--- src/rtl/mips_irq_arb_pkg.sv ---
// rtl/mips_irq_arb_pkg.sv - shared source indices and FSM state encoding for the interrupt arbiter
package mips_irq_arb_pkg;

    localparam int IRQ_SRC_TMR  = 0;
    localparam int IRQ_SRC_KEY1 = 1;
    localparam int IRQ_SRC_KEY2 = 2;

    typedef enum logic [1:0] {
        IRQ_IDLE    = 2'd0,
        IRQ_REQ     = 2'd1,
        IRQ_SERVICE = 2'd2
    } irq_state_e;

endpackage

--- src/rtl/irq_sync_edge.sv ---
// rtl/irq_sync_edge.sv - optional synchronizer chain plus rising-edge detector for one source
module irq_sync_edge #(
    parameter int STAGES = 2
) (
    input  logic clk,
    input  logic rst,
    input  logic d_i,
    output logic rise_o
);

    logic synced;
    logic hist_q;

    // STAGES == 0 is used for the timer, which is already synchronous to clk
    generate
        if (STAGES == 0) begin : g_bypass
            assign synced = d_i;
        end else begin : g_sync
            logic [STAGES-1:0] sync_q;

            // shift the raw level through the metastability chain
            always_ff @(posedge clk or posedge rst) begin
                if (rst) begin
                    sync_q <= '0;
                end else begin
                    sync_q[0] <= d_i;
                    for (int k = 1; k < STAGES; k++) begin
                        sync_q[k] <= sync_q[k-1];
                    end
                end
            end

            assign synced = sync_q[STAGES-1];
        end
    endgenerate

    // one-flop history of the synchronized level for edge detection
    always_ff @(posedge clk or posedge rst) begin
        if (rst) begin
            hist_q <= 1'b0;
        end else begin
            hist_q <= synced;
        end
    end

    assign rise_o = synced & ~hist_q;

endmodule

--- src/rtl/mips_irq_arb.sv ---
// rtl/mips_irq_arb.sv - interrupt pending/enable/priority arbiter with req/ack/eoi sequencer
module mips_irq_arb
    import mips_irq_arb_pkg::*;
#(
    parameter int NSRC        = 3,
    parameter int SYNC_STAGES = 2,
    parameter int AW          = 32
) (
    input  logic            clk,
    input  logic            rst,
    input  logic [NSRC-1:0] src_i,
    input  logic [NSRC-1:0] en_i,
    input  logic [NSRC-1:0] clr_i,
    input  logic [NSRC-1:0] vec_we_i,
    input  logic [AW-1:0]   vec_din_i,
    input  logic            irq_ack_i,
    input  logic            eoi_i,
    output logic            irq_req_o,
    output logic [AW-1:0]   irq_addr_o,
    output logic [1:0]      irq_id_o,
    output logic [NSRC-1:0] pend_o,
    output logic            busy_o
);

    logic [NSRC-1:0] rise;
    logic [NSRC-1:0] pend_q, pend_d;
    logic [AW-1:0]   vec_q [NSRC];
    irq_state_e      state_q, state_d;
    logic [1:0]      id_q, id_d;
    logic [AW-1:0]   addr_q, addr_d;
    logic            gnt_valid;
    logic [1:0]      gnt_idx;
    logic [AW-1:0]   gnt_vec;
    logic            ack_take;
    logic [NSRC-1:0] ack_mask;

    generate
        for (genvar i = 0; i < NSRC; i++) begin : g_src
            irq_sync_edge #(
                .STAGES((i == 0) ? 0 : SYNC_STAGES)
            ) u_sync_edge (
                .clk    (clk),
                .rst    (rst),
                .d_i    (src_i[i]),
                .rise_o (rise[i])
            );
        end
    endgenerate

    // lowest enabled pending index wins; its vector is picked here to avoid an out-of-range array index
    always_comb begin
        gnt_valid = 1'b0;
        gnt_idx   = 2'd0;
        gnt_vec   = '0;
        for (int i = NSRC - 1; i >= 0; i--) begin
            if (pend_q[i] && en_i[i]) begin
                gnt_valid = 1'b1;
                gnt_idx   = 2'(i);
                gnt_vec   = vec_q[i];
            end
        end
    end

    // pending: software clear and ack clear, but a same-cycle edge always re-sets the bit
    always_comb begin
        ack_take = (state_q == IRQ_REQ) && irq_ack_i;
        ack_mask = ack_take ? (NSRC'(1) << id_q) : '0;
        pend_d   = (pend_q & ~clr_i & ~ack_mask) | rise;
    end

    // pending register
    always_ff @(posedge clk or posedge rst) begin
        if (rst) begin
            pend_q <= '0;
        end else begin
            pend_q <= pend_d;
        end
    end

    // handler vector registers, writable in any state
    always_ff @(posedge clk or posedge rst) begin
        if (rst) begin
            for (int i = 0; i < NSRC; i++) begin
                vec_q[i] <= '0;
            end
        end else begin
            for (int i = 0; i < NSRC; i++) begin
                if (vec_we_i[i]) begin
                    vec_q[i] <= vec_din_i;
                end
            end
        end
    end

    // FSM state plus the grant id/address latched at grant time
    always_ff @(posedge clk or posedge rst) begin
        if (rst) begin
            state_q <= IRQ_IDLE;
            id_q    <= 2'd0;
            addr_q  <= '0;
        end else begin
            state_q <= state_d;
            id_q    <= id_d;
            addr_q  <= addr_d;
        end
    end

    // next-state: grant from IDLE, ack beats enable withdrawal in REQ, eoi leaves SERVICE
    always_comb begin
        state_d = state_q;
        id_d    = id_q;
        addr_d  = addr_q;
        case (state_q)
            IRQ_IDLE: begin
                if (gnt_valid) begin
                    state_d = IRQ_REQ;
                    id_d    = gnt_idx;
                    addr_d  = gnt_vec;
                end
            end
            IRQ_REQ: begin
                if (irq_ack_i) begin
                    state_d = IRQ_SERVICE;
                end else if (!en_i[id_q]) begin
                    state_d = IRQ_IDLE;
                end
            end
            IRQ_SERVICE: begin
                if (eoi_i) begin
                    state_d = IRQ_IDLE;
                end
            end
            default: state_d = IRQ_IDLE;
        endcase
    end

    // outputs decoded from registered state only
    always_comb begin
        irq_req_o  = (state_q == IRQ_REQ);
        busy_o     = (state_q != IRQ_IDLE);
        irq_id_o   = id_q;
        irq_addr_o = addr_q;
        pend_o     = pend_q;
    end

endmodule

--- config.mk ---
export PLATFORM = asap7
export DESIGN_NAME = mips_irq_arb
export DESIGN_NICKNAME = d
export VERILOG_FILES = /design/src/rtl/mips_irq_arb_pkg.sv /design/src/rtl/irq_sync_edge.sv /design/src/rtl/mips_irq_arb.sv
export SDC_FILE = /design/constraint.sdc
export NUM_CORES = 1
export LEC_CHECK = 0
export ABC_AREA = 1
export BUFFER_PORTS_ARGS = -buffer_cell BUFx2_ASAP7_75t_R
export CAP_MARGIN = 25
export CELL_PAD_IN_SITES_DETAIL_PLACEMENT = 1
export CELL_PAD_IN_SITES_GLOBAL_PLACEMENT = 2
export CORE_MARGIN = 1
export CORE_UTILIZATION = 40
export CORNER = WC
export DETAILED_ROUTE_END_ITERATION = 7
export PLACE_DENSITY_LB_ADDON = 0.1
export SLEW_MARGIN = 20
export SYNTH_ARGS = -nofsm -noshare
export SYNTH_HDL_FRONTEND = slang
export SYNTH_SLANG_ARGS = --single-unit
--- constraint.sdc ---
# times in ps, capacitances in fF
create_clock -name clk -period 1010 [get_ports clk]
set_input_delay 101 -clock clk [delete_from_list [all_inputs] [get_ports clk]]
set_output_delay 101 -clock clk [all_outputs]
set_load 2 [all_outputs]
==> impl_metrics.py, run 1 <==
metrics = {
    "floorplanning": {
        "die_area_um2": 336,
        "initial_core_util_pct": 40.5,
        "rows": 60,
        "io_pins": 87,
        "die_x_um": 18.3,
        "die_h_um": 18.3,
        "core_area_um2": 263,
    },
    "pwr": {
        "sw_frac_of_total_pct": 36.7,
        "intPower_w": 0.000260,
        "ir_worst_vdd_uv": 1370,
        "power.share.clock_pct": 29.3,
        "power_density_nw_per_um2": 3240,
        "power_switching_w": 0.000151,
        "sequentialPowerShare_pct": 37.5,
        "cellLeakagePower_nw": 1180,
        "comb_power_share_pct": 33.2,
    },
    "sta": {
        "finalSetupViolCount": 0,
        "hold_viol": 0,
        "fin_crit_ps": 503,
        "rsz0062_at_grt": "no",
        "holdWs_ps": 8.63,
        "slew_violations": 0,
        "min_period_over_period_pct": 49.8,
        "worstMarginPinSlew_ps": 218,
        "maxSlewHeadroom_pct": 31.8,
        "max_freq_mhz": 1990,
        "timing.setup.tns_ps": 0,
        "clock_skew_ps": 8.76,
    },
    "clock_network": {
        "clock_latency_ps": 124,
        "root_buffer": "BUFx4",
        "cts_tree": "done",
        "cts_buffers": 17,
        "cts_setup_buffers": 0,
        "cts_resized": 0,
        "cts_max_level": 4,
        "max-clock-path-buffers": 2,
        "clk_pin_slew_ps": 24,
        "ctsHoldBuffers": 4,
        "cts.sinks": 142,
    },
    "setup_path": {
        "crit_top_cell": "NAND2x1",
        "crit_path_max_incr_delay_ps": 119,
        "arrival_ps": 585,
        "critPathCaptureType": "flip-flop",
        "startpoint_type": "flip-flop",
        "cp.buffers_inverters": 2,
        "r2r-start": "pend_o[2]",
        "critPathRequiredTime_ps": 1092,
        "crit_cells": 7,
        "cp_cell_sequence": "INVx3, NAND2x1, NAND3x2, NAND2x2, BUFx6f, NAND2x1, OAI21x1",
        "r2r_cells": 7,
        "path_delay_family": "simple AND/OR/NAND/NOR gates",
        "path_max_fanout": 53,
        "crit_path_top_delay_cell": "DFFASRHQNx1",
        "critPathLaunch": "pend_o[2]",
        "crit_type": "reg2reg",
    },
    "final_layout": {
        "nFillCells": 1813,
        "nets": 1032,
        "mostFrequentLayoutCells": "DFFASRHQNx1 (142), TIEHIx1 (142), NOR2x1 (136), INVx1 (111), NAND2x1 (105)",
        "num_antenna_cells": 0,
        "final_cells": 1117,
        "final_cell_area_um2": 127,
        "syn2layout_area_growth_pct": 19.1,
        "multi_input_area_um2": 43.1,
        "final_layout_size_suffix_gt1_share_pct": 15.9,
        "ff_latch_area_um2": 53.8,
    },
    "logic_synthesis": {
        "synth-seq-cells": 142,
        "avgSynthCellArea_um2": 0.141,
        "yosysWarnings": 1,
        "netlist-cell-type-count": 21,
        "ys_seq_area_share_pct": 50.5,
        "synth_cells": 758,
        "synth_area_um2": 107,
    },
    "grt": {
        "track_usage_pct": 7.64,
        "grt_pass1_vias": 6834,
        "gr-total-overflow": 0,
        "grt_start_max_net_pins": 81,
        "grt_pass1_wl_mm": 3.37,
    },
    "routing": {
        "wl_m4_um": 106,
        "vias_per_cell": 6.06,
        "wl_per_cell_um": 1.85,
        "highest_layer": "M5",
        "via_count": 6764,
        "antenna_left": 0,
        "drt_iter0_markers": 142,
        "drt-pass1-iter-count": 3,
        "wl_mm": 2.07,
        "wl_m2_um": 852,
        "drc": 0,
        "wl_m3_mm": 1.06,
    },
    "placement": {
        "place_inst": 1070,
        "portBuffers": 86,
        "place_hpwl_mm": 1.37,
        "placed_area_um2": 120,
        "place_congestion": 0.508,
    },
    "min_path": {
        "min_path_cells": 2,
        "hp-class": "in2reg",
        "min_from": "vec_din_i[11]",
    },
    "run_status": {
        "status": "complete, no violations",
    },
    "run": {
        "cap_violations": 0,
    },
}
## flip-flops by register name (all words and copies together), names as in the netlist
register / cells
g_src.u_sync_edge.g_sync.sync_q: 4
g_src.u_sync_edge.hist_q: 3
irq_addr_o: 32
irq_id_o: 2
pend_o: 3
state_q: 2
vec_q: 96
## routing by layer
| layer | vias up | global-route usage, % |
|---|---|---|
| M1 | 2639 | - |
| M2 | 3839 | 17.3 |
| M3 | 228 | 16.1 |
| M4 | 58 | 2.14 |
| M5 | 0 | 1.78 |
| M6 | 0 | 0 |
| M7 | - | 0 |
## stage by stage
step | total power [W] | worst slack, ps | util (%)
5_1_grt | 0.000430 | 484 | 48.2
3_3_place_gp | 0.000291 | 502 | 45.2
2_1_floorplan | 0.000267 | 232 | -
6_report | 0.000412 | 507 | 48.2
4_1_cts | 0.000415 | 509 | 47.4
3_5_place_dp | 0.000293 | 503 | 45.4
## cell usage after synthesis
master	n	area (µm²)
BUFx4f	3	0.350
NAND3x2	1	0.292
INVx2	1	0.0583
TIEHIx1	1	0.0437
OAI21x1	68	7.93
AOI21x1	33	3.85
INVx1	112	4.90
AO21x1	100	8.75
BUFx6f	1	0.146
AND3x1	1	0.0875
OA21x2	4	0.408
INVx3	3	0.219
NAND2x2	2	0.292
NAND2x1	105	9.19
AND2x2	3	0.262
BUFx3	3	0.262
NOR2x2	1	0.146
DFFASRHQNx1	142	53.8
BUFx12f	5	1.31
NOR2x1	136	11.9
BUFx2	33	2.41
## worst paths after layout
kind | to | slack, ps
hold reg to reg | g_src[2].u_sync_edge.g_sync.sync_q[1] | 63
min in group asynchronous | vec_q[77] | 22
max in group asynchronous | vec_q[78] | 764
setup / recovery | irq_addr_o[18] | 507
setup reg to reg | irq_addr_o[18] | 507
hold / removal | vec_q[75] | 9
## logic make-up after synthesis
kind of cell	Yosys count	synth area share, %
flops	142	50.5
other cells	1	0.0410
compound gates	205	19.6
buf+inv	161	9.05
simple gates	249	20.8
## cell type report
type / count / area share (%)
Inverter: 116 / 4.11
Sequential cell: 142 / 42.4
Tap cell: 120 / 2.75
Timing Repair Buffer: 111 / 8.08
Multi-Input combinational cell: 454 / 33.9
Tie cell: 142 / 4.89
Clock buffer: 21 / 3.06
Clock inverter: 11 / 0.803
## power by group through the flow
stage | Sequential [W] | Combinational (W) | Clock [W]
2_1_floorplan | 0.000156 | 0.000110 | 0
3_3_place_gp | 0.000157 | 0.000134 | 0
3_5_place_dp | 0.000157 | 0.000136 | 0
4_1_cts | 0.000155 | 0.000137 | 0.000123
5_1_grt | 0.000156 | 0.000147 | 0.000127
6_report | 0.000154 | 0.000137 | 0.000121
Note: power is estimated with default switching activity, not from simulation.
==> inputs of run 2 (changes only) <==
--- a/config.mk
+++ b/config.mk
@@ -11,7 +11,7 @@
 export CELL_PAD_IN_SITES_DETAIL_PLACEMENT = 1
 export CELL_PAD_IN_SITES_GLOBAL_PLACEMENT = 2
 export CORE_MARGIN = 1
-export CORE_UTILIZATION = 40
+export CORE_UTILIZATION = 36
 export CORNER = WC
 export DETAILED_ROUTE_END_ITERATION = 7
 export PLACE_DENSITY_LB_ADDON = 0.1
==> constraint.sdc (replaced) <==
# times in ps, capacitances in fF
create_clock -name clk -period 420 [get_ports clk]
set_input_delay 42 -clock clk [delete_from_list [all_inputs] [get_ports clk]]
set_output_delay 42 -clock clk [all_outputs]
set_load 2 [all_outputs]
==> impl_metrics.py, run 2 (synthesis gave the netlist of run 1 again) <==
metrics = {
    "sta": {
        "rsz0062_at_grt": "no",
        "slew_violations": 0,
        "hold_viol": 0,
        "maxSlewHeadroom_pct": 41.5,
        "worstMarginPinSlew_ps": 187,
        "max_freq_mhz": 2570,
        "timing.setup.tns_ps": 0,
        "finalSetupViolCount": 0,
        "fin_crit_ps": 390,
        "min_period_over_period_pct": 92.8,
        "clock_skew_ps": 7.82,
    },
    "grt": {
        "gr-total-overflow": 0,
        "track_usage_pct": 7.77,
        "grt_start_max_net_pins": 58,
        "grt_pass1_wl_mm": 3.66,
        "grt_pass1_vias": 7638,
    },
    "setup_path": {
        "critPathCaptureType": "flip-flop",
        "crit_type": "reg2reg",
        "startpoint_type": "flip-flop",
        "path_max_fanout": 32,
        "arrival_ps": 474,
        "ff2ff_setup_slack_ps": 30,
        "critPathRequiredTime_ps": 504,
    },
    "floorplanning": {
        "die_h_um": 19.2,
        "initial_core_util_pct": 36.5,
        "die_area_um2": 369,
        "io_pins": 87,
        "die_x_um": 19.2,
        "rows": 63,
        "core_area_um2": 292,
    },
    "pwr": {
        "fin_total_pwr_w": 0.00101,
        "power_density_nw_per_um2": 7430,
        "cellLeakagePower_nw": 1280,
        "ir_worst_vdd_uv": 2630,
    },
    "clock_network": {
        "clk_pin_slew_ps": 23,
        "cts_resized": 0,
        "cts_buffers": 17,
        "cts.sinks": 142,
        "cts_tree": "done",
        "max-clock-path-buffers": 2,
        "clock_latency_ps": 124,
        "root_buffer": "BUFx4",
        "cts_max_level": 4,
    },
    "routing": {
        "antenna_left": 0,
        "drt-pass1-iter-count": 4,
        "vias_per_cell": 5.85,
        "drt_iter0_markers": 121,
        "wl_m3_mm": 1.18,
        "wl_m4_um": 122,
        "wl_m2_um": 888,
        "drc": 0,
        "via_count": 7407,
        "highest_layer": "M5",
        "wl_mm": 2.25,
        "wl_per_cell_um": 1.78,
    },
    "placement": {
        "place_hpwl_mm": 1.48,
        "portBuffers": 86,
        "place_congestion": 0.517,
    },
    "final_layout": {
        "nets": 1176,
        "num_antenna_cells": 0,
        "mostFrequentLayoutCells": "BUFx2 (234), DFFASRHQNx1 (142), TIEHIx1 (142), NOR2x1 (136), INVx1 (111)",
        "final_layout_size_suffix_gt1_share_pct": 26.6,
        "largest_reg_flops": 96,
        "syn2layout_area_growth_pct": 28.0,
        "final_common_cell": "BUFx2",
        "regMostFlops": "vec_q",
    },
    "min_path": {
        "hp-class": "in2reg",
    },
    "run": {
        "cap_violations": 0,
    },
    "run_status": {
        "status": "complete, no violations",
    },
}
run 2: worst paths after layout:
path                                                       start                                     to  cells past startpoint
min in group asynchronous                                    rst            g_src[0].u_sync_edge.hist_q                      5
max reg2reg                                            pend_o[1]                         irq_addr_o[22]                      6
max                                                    pend_o[1]                         irq_addr_o[22]                      6
min reg2reg                g_src[1].u_sync_edge.g_sync.sync_q[0]  g_src[1].u_sync_edge.g_sync.sync_q[1]                      1
max in group asynchronous                                    rst                              vec_q[77]                      6
min                                                 vec_din_i[0]                               vec_q[0]                      4
run 2: power by group:
part | switching (W) | internal (W) | total [W]
clock network | 0.000132 | 0.000161 | 0.000293
logic | 0.000209 | 0.000139 | 0.000349
registers | 0.0000314 | 0.000340 | 0.000371
total | 0.000372 | 0.000640 | 0.00101
run 2: layer usage:
metal,global-route usage [%],vias to the layer above
M1,-,2928
M4,2.47,58
M7,0,-
M5,1.94,0
M2,16.4,4190
M6,0,0
M3,16.9,231
run 2: per-stage QoR:
step	utilization, %	cells	hold WS (ps)	setup WS, ps	area, µm²
6_report	46.7	1267	7.52	30.1	136
5_1_grt	46.7	1267	1.10	16.2	136
4_1_cts	46.4	1253	0.207	31.0	135
2_1_floorplan	-	899	23.1	53.5	113
3_3_place_gp	41.4	1088	48.7	39.3	121
3_5_place_dp	41.4	1088	49.0	36.7	121
run 2: timing repair:
action | in CTS | in global routing
endpoints found under the setup margin | 0 | 0
hold buffers | 133 | 14
setup buffers | 0 | 0
endpoints found under the hold margin | 160 | 28
run 2: critical path, stage by stage, from the launching register on:
cell         delay [ps]
DFFASRHQNx1         116
NOR2x1               51
BUFx6f               74
NAND2x1              33
OAI21x1              19
AOI21x1              22
OAI21x1              24
run 2: final cells by class:
type                    instances  area, µm²
fillers                      2046        156
flip-flops and latches        142       53.8
multi-input cells             454       43.1
repair buffers                255       19.5
tie cells                     142       6.21
inverters                     116       5.25
clock buffers                  21       3.92
well taps                     126       3.67
clock inverters                11       1.01
==> inputs of run 3 (changes only) <==
--- a/config.mk
+++ b/config.mk
@@ -15,6 +15,7 @@
 export CORNER = WC
 export DETAILED_ROUTE_END_ITERATION = 7
 export PLACE_DENSITY_LB_ADDON = 0.1
+export RECOVER_POWER = 25
 export SLEW_MARGIN = 20
 export SYNTH_ARGS = -nofsm -noshare
 export SYNTH_HDL_FRONTEND = slang
==> impl_metrics.py, run 3 (synthesis gave the netlist of run 1 again) <==
metrics = {
    "pwr": {
        "cellLeakagePower_nw": 1280,
        "fin_total_pwr_w": 0.00101,
        "power_density_nw_per_um2": 7430,
        "ir_worst_vdd_uv": 2620,
    },
    "floorplanning": {
        "die_area_um2": 369,
        "initial_core_util_pct": 36.5,
        "core_area_um2": 292,
        "rows": 63,
        "die_x_um": 19.2,
        "io_pins": 87,
        "die_h_um": 19.2,
    },
    "grt": {
        "grt_start_max_net_pins": 58,
        "grt_pass1_vias": 7638,
        "gr-total-overflow": 0,
        "grt_pass1_wl_mm": 3.66,
        "track_usage_pct": 7.77,
    },
    "placement": {
        "placed_area_um2": 121,
        "place_congestion": 0.517,
        "place_hpwl_mm": 1.48,
        "portBuffers": 86,
    },
    "clock_network": {
        "clk_pin_slew_ps": 23,
        "cts.sinks": 142,
        "cts_max_level": 4,
        "clock_latency_ps": 124,
        "cts_buffers": 17,
        "cts_tree": "done",
        "max-clock-path-buffers": 2,
        "root_buffer": "BUFx4",
    },
    "final_layout": {
        "nFillCells": 2050,
        "final_cell_area_um2": 136,
        "ff_latch_area_um2": 53.8,
        "regMostFlops": "vec_q",
        "multi_input_area_um2": 43.1,
        "nets": 1176,
        "final_layout_size_suffix_gt1_share_pct": 26.6,
        "num_antenna_cells": 0,
        "final_common_cell": "BUFx2",
        "largest_reg_flops": 96,
        "mostFrequentLayoutCells": "BUFx2 (238), DFFASRHQNx1 (142), TIEHIx1 (142), NOR2x1 (136), INVx1 (111)",
        "syn2layout_area_growth_pct": 27.8,
    },
    "routing": {
        "vias_per_cell": 5.82,
        "wl_per_cell_um": 1.77,
        "via_count": 7376,
        "drt_iter0_markers": 123,
        "wl_mm": 2.24,
        "drc": 0,
        "drt-pass1-iter-count": 3,
        "antenna_left": 0,
    },
    "sta": {
        "max_freq_mhz": 2560,
        "hold_viol": 0,
        "rsz0062_at_grt": "no",
        "min_period_over_period_pct": 93.1,
        "slew_violations": 58,
        "maxSlewHeadroom_pct": -34.3,
        "timing.setup.tns_ps": 0,
        "clock_skew_ps": 7.85,
        "worstMarginPinSlew_ps": 430,
        "fin_crit_ps": 391,
        "finalSetupViolCount": 0,
    },
    "setup_path": {
        "critPathRequiredTime_ps": 504,
        "critPathCaptureType": "flip-flop",
        "startpoint_type": "flip-flop",
        "path_max_fanout": 32,
        "arrival_ps": 475,
        "crit_type": "reg2reg",
    },
    "min_path": {
        "hp-class": "in2reg",
    },
    "run": {
        "cap_violations": 0,
    },
    "run_status": {
        "violations": "slew limit",
        "status": "finished with violations",
    },
}
-- run 3: cell count changes in the layout (fill, tap and decap cells not counted) --
cell / previous run / this run
BUFx2: 234 / 238
INVx2: 1 / 2
BUFx3: 11 / 9
BUFx5: 5 / 4
BUFx6f: 7 / 6
INVx6: 2 / 1
-- run 3: critical path, cell delays in order (launching register included) --
cell         delay [ps]
DFFASRHQNx1         116
NOR2x1               51
BUFx6f               74
NAND2x1              33
OAI21x1              19
AOI21x1              22
OAI21x1              24
-- run 3: timing repair --
action | 4_1_cts | 5_1_grt
gates resized for setup | 0 | 0
setup buffers | 0 | 0
hold buffers | 133 | 14
hold endpoints to repair | 160 | 28
-- run 3: final timing paths --
check	end	slack (ps)	cells after the start	from
max	irq_addr_o[22]	29	6	pend_o[1]
min	vec_q[0]	8	4	vec_din_i[0]
max reg2reg	irq_addr_o[22]	29	6	pend_o[1]
min reg2reg	g_src[1].u_sync_edge.g_sync.sync_q[1]	71	1	g_src[1].u_sync_edge.g_sync.sync_q[0]
max in group asynchronous	vec_q[25]	36	6	rst
min in group asynchronous	g_src[0].u_sync_edge.hist_q	96	5	rst
-- run 3: layout make-up --
class / instances / area share [%]
Clock buffer: 21 / 2.88
Sequential cell: 142 / 39.5
Tie cell: 142 / 4.56
Tap cell: 126 / 2.70
Timing Repair Buffer: 255 / 14.2
Inverter: 116 / 3.81
Clock inverter: 11 / 0.738
Multi-Input combinational cell: 454 / 31.6
-- run 3: through the flow --
stage,hold slack (ps),worst slack [ps],util (%),cells
after floorplan,23.1,53.5,-,899
after global placement,48.7,39.3,41.4,1088
after detailed placement,49.0,36.7,41.4,1088
after CTS,0.207,31.0,46.4,1253
after global routing,1.10,11.0,46.7,1267
final,7.59,28.8,46.7,1267
-- run 3: per-layer routing --
metal  track usage (%)  wire length [µm]  up-vias
M7                   0                 0        -
M6                   0                 0        0
M5                1.94                61        0
M4                2.47               124       58
M3                16.9              1170      223
M2                16.4               887     4167
M1                   -                 -     2928
-- run 3: power breakdown --
| group | switching [W] | internal [W] | leakage, nW |
|---|---|---|---|
| Clock | 0.000132 | 0.000161 | 96.5 |
| Sequential | 0.0000314 | 0.000340 | 326 |
| Combinational | 0.000209 | 0.000139 | 855 |
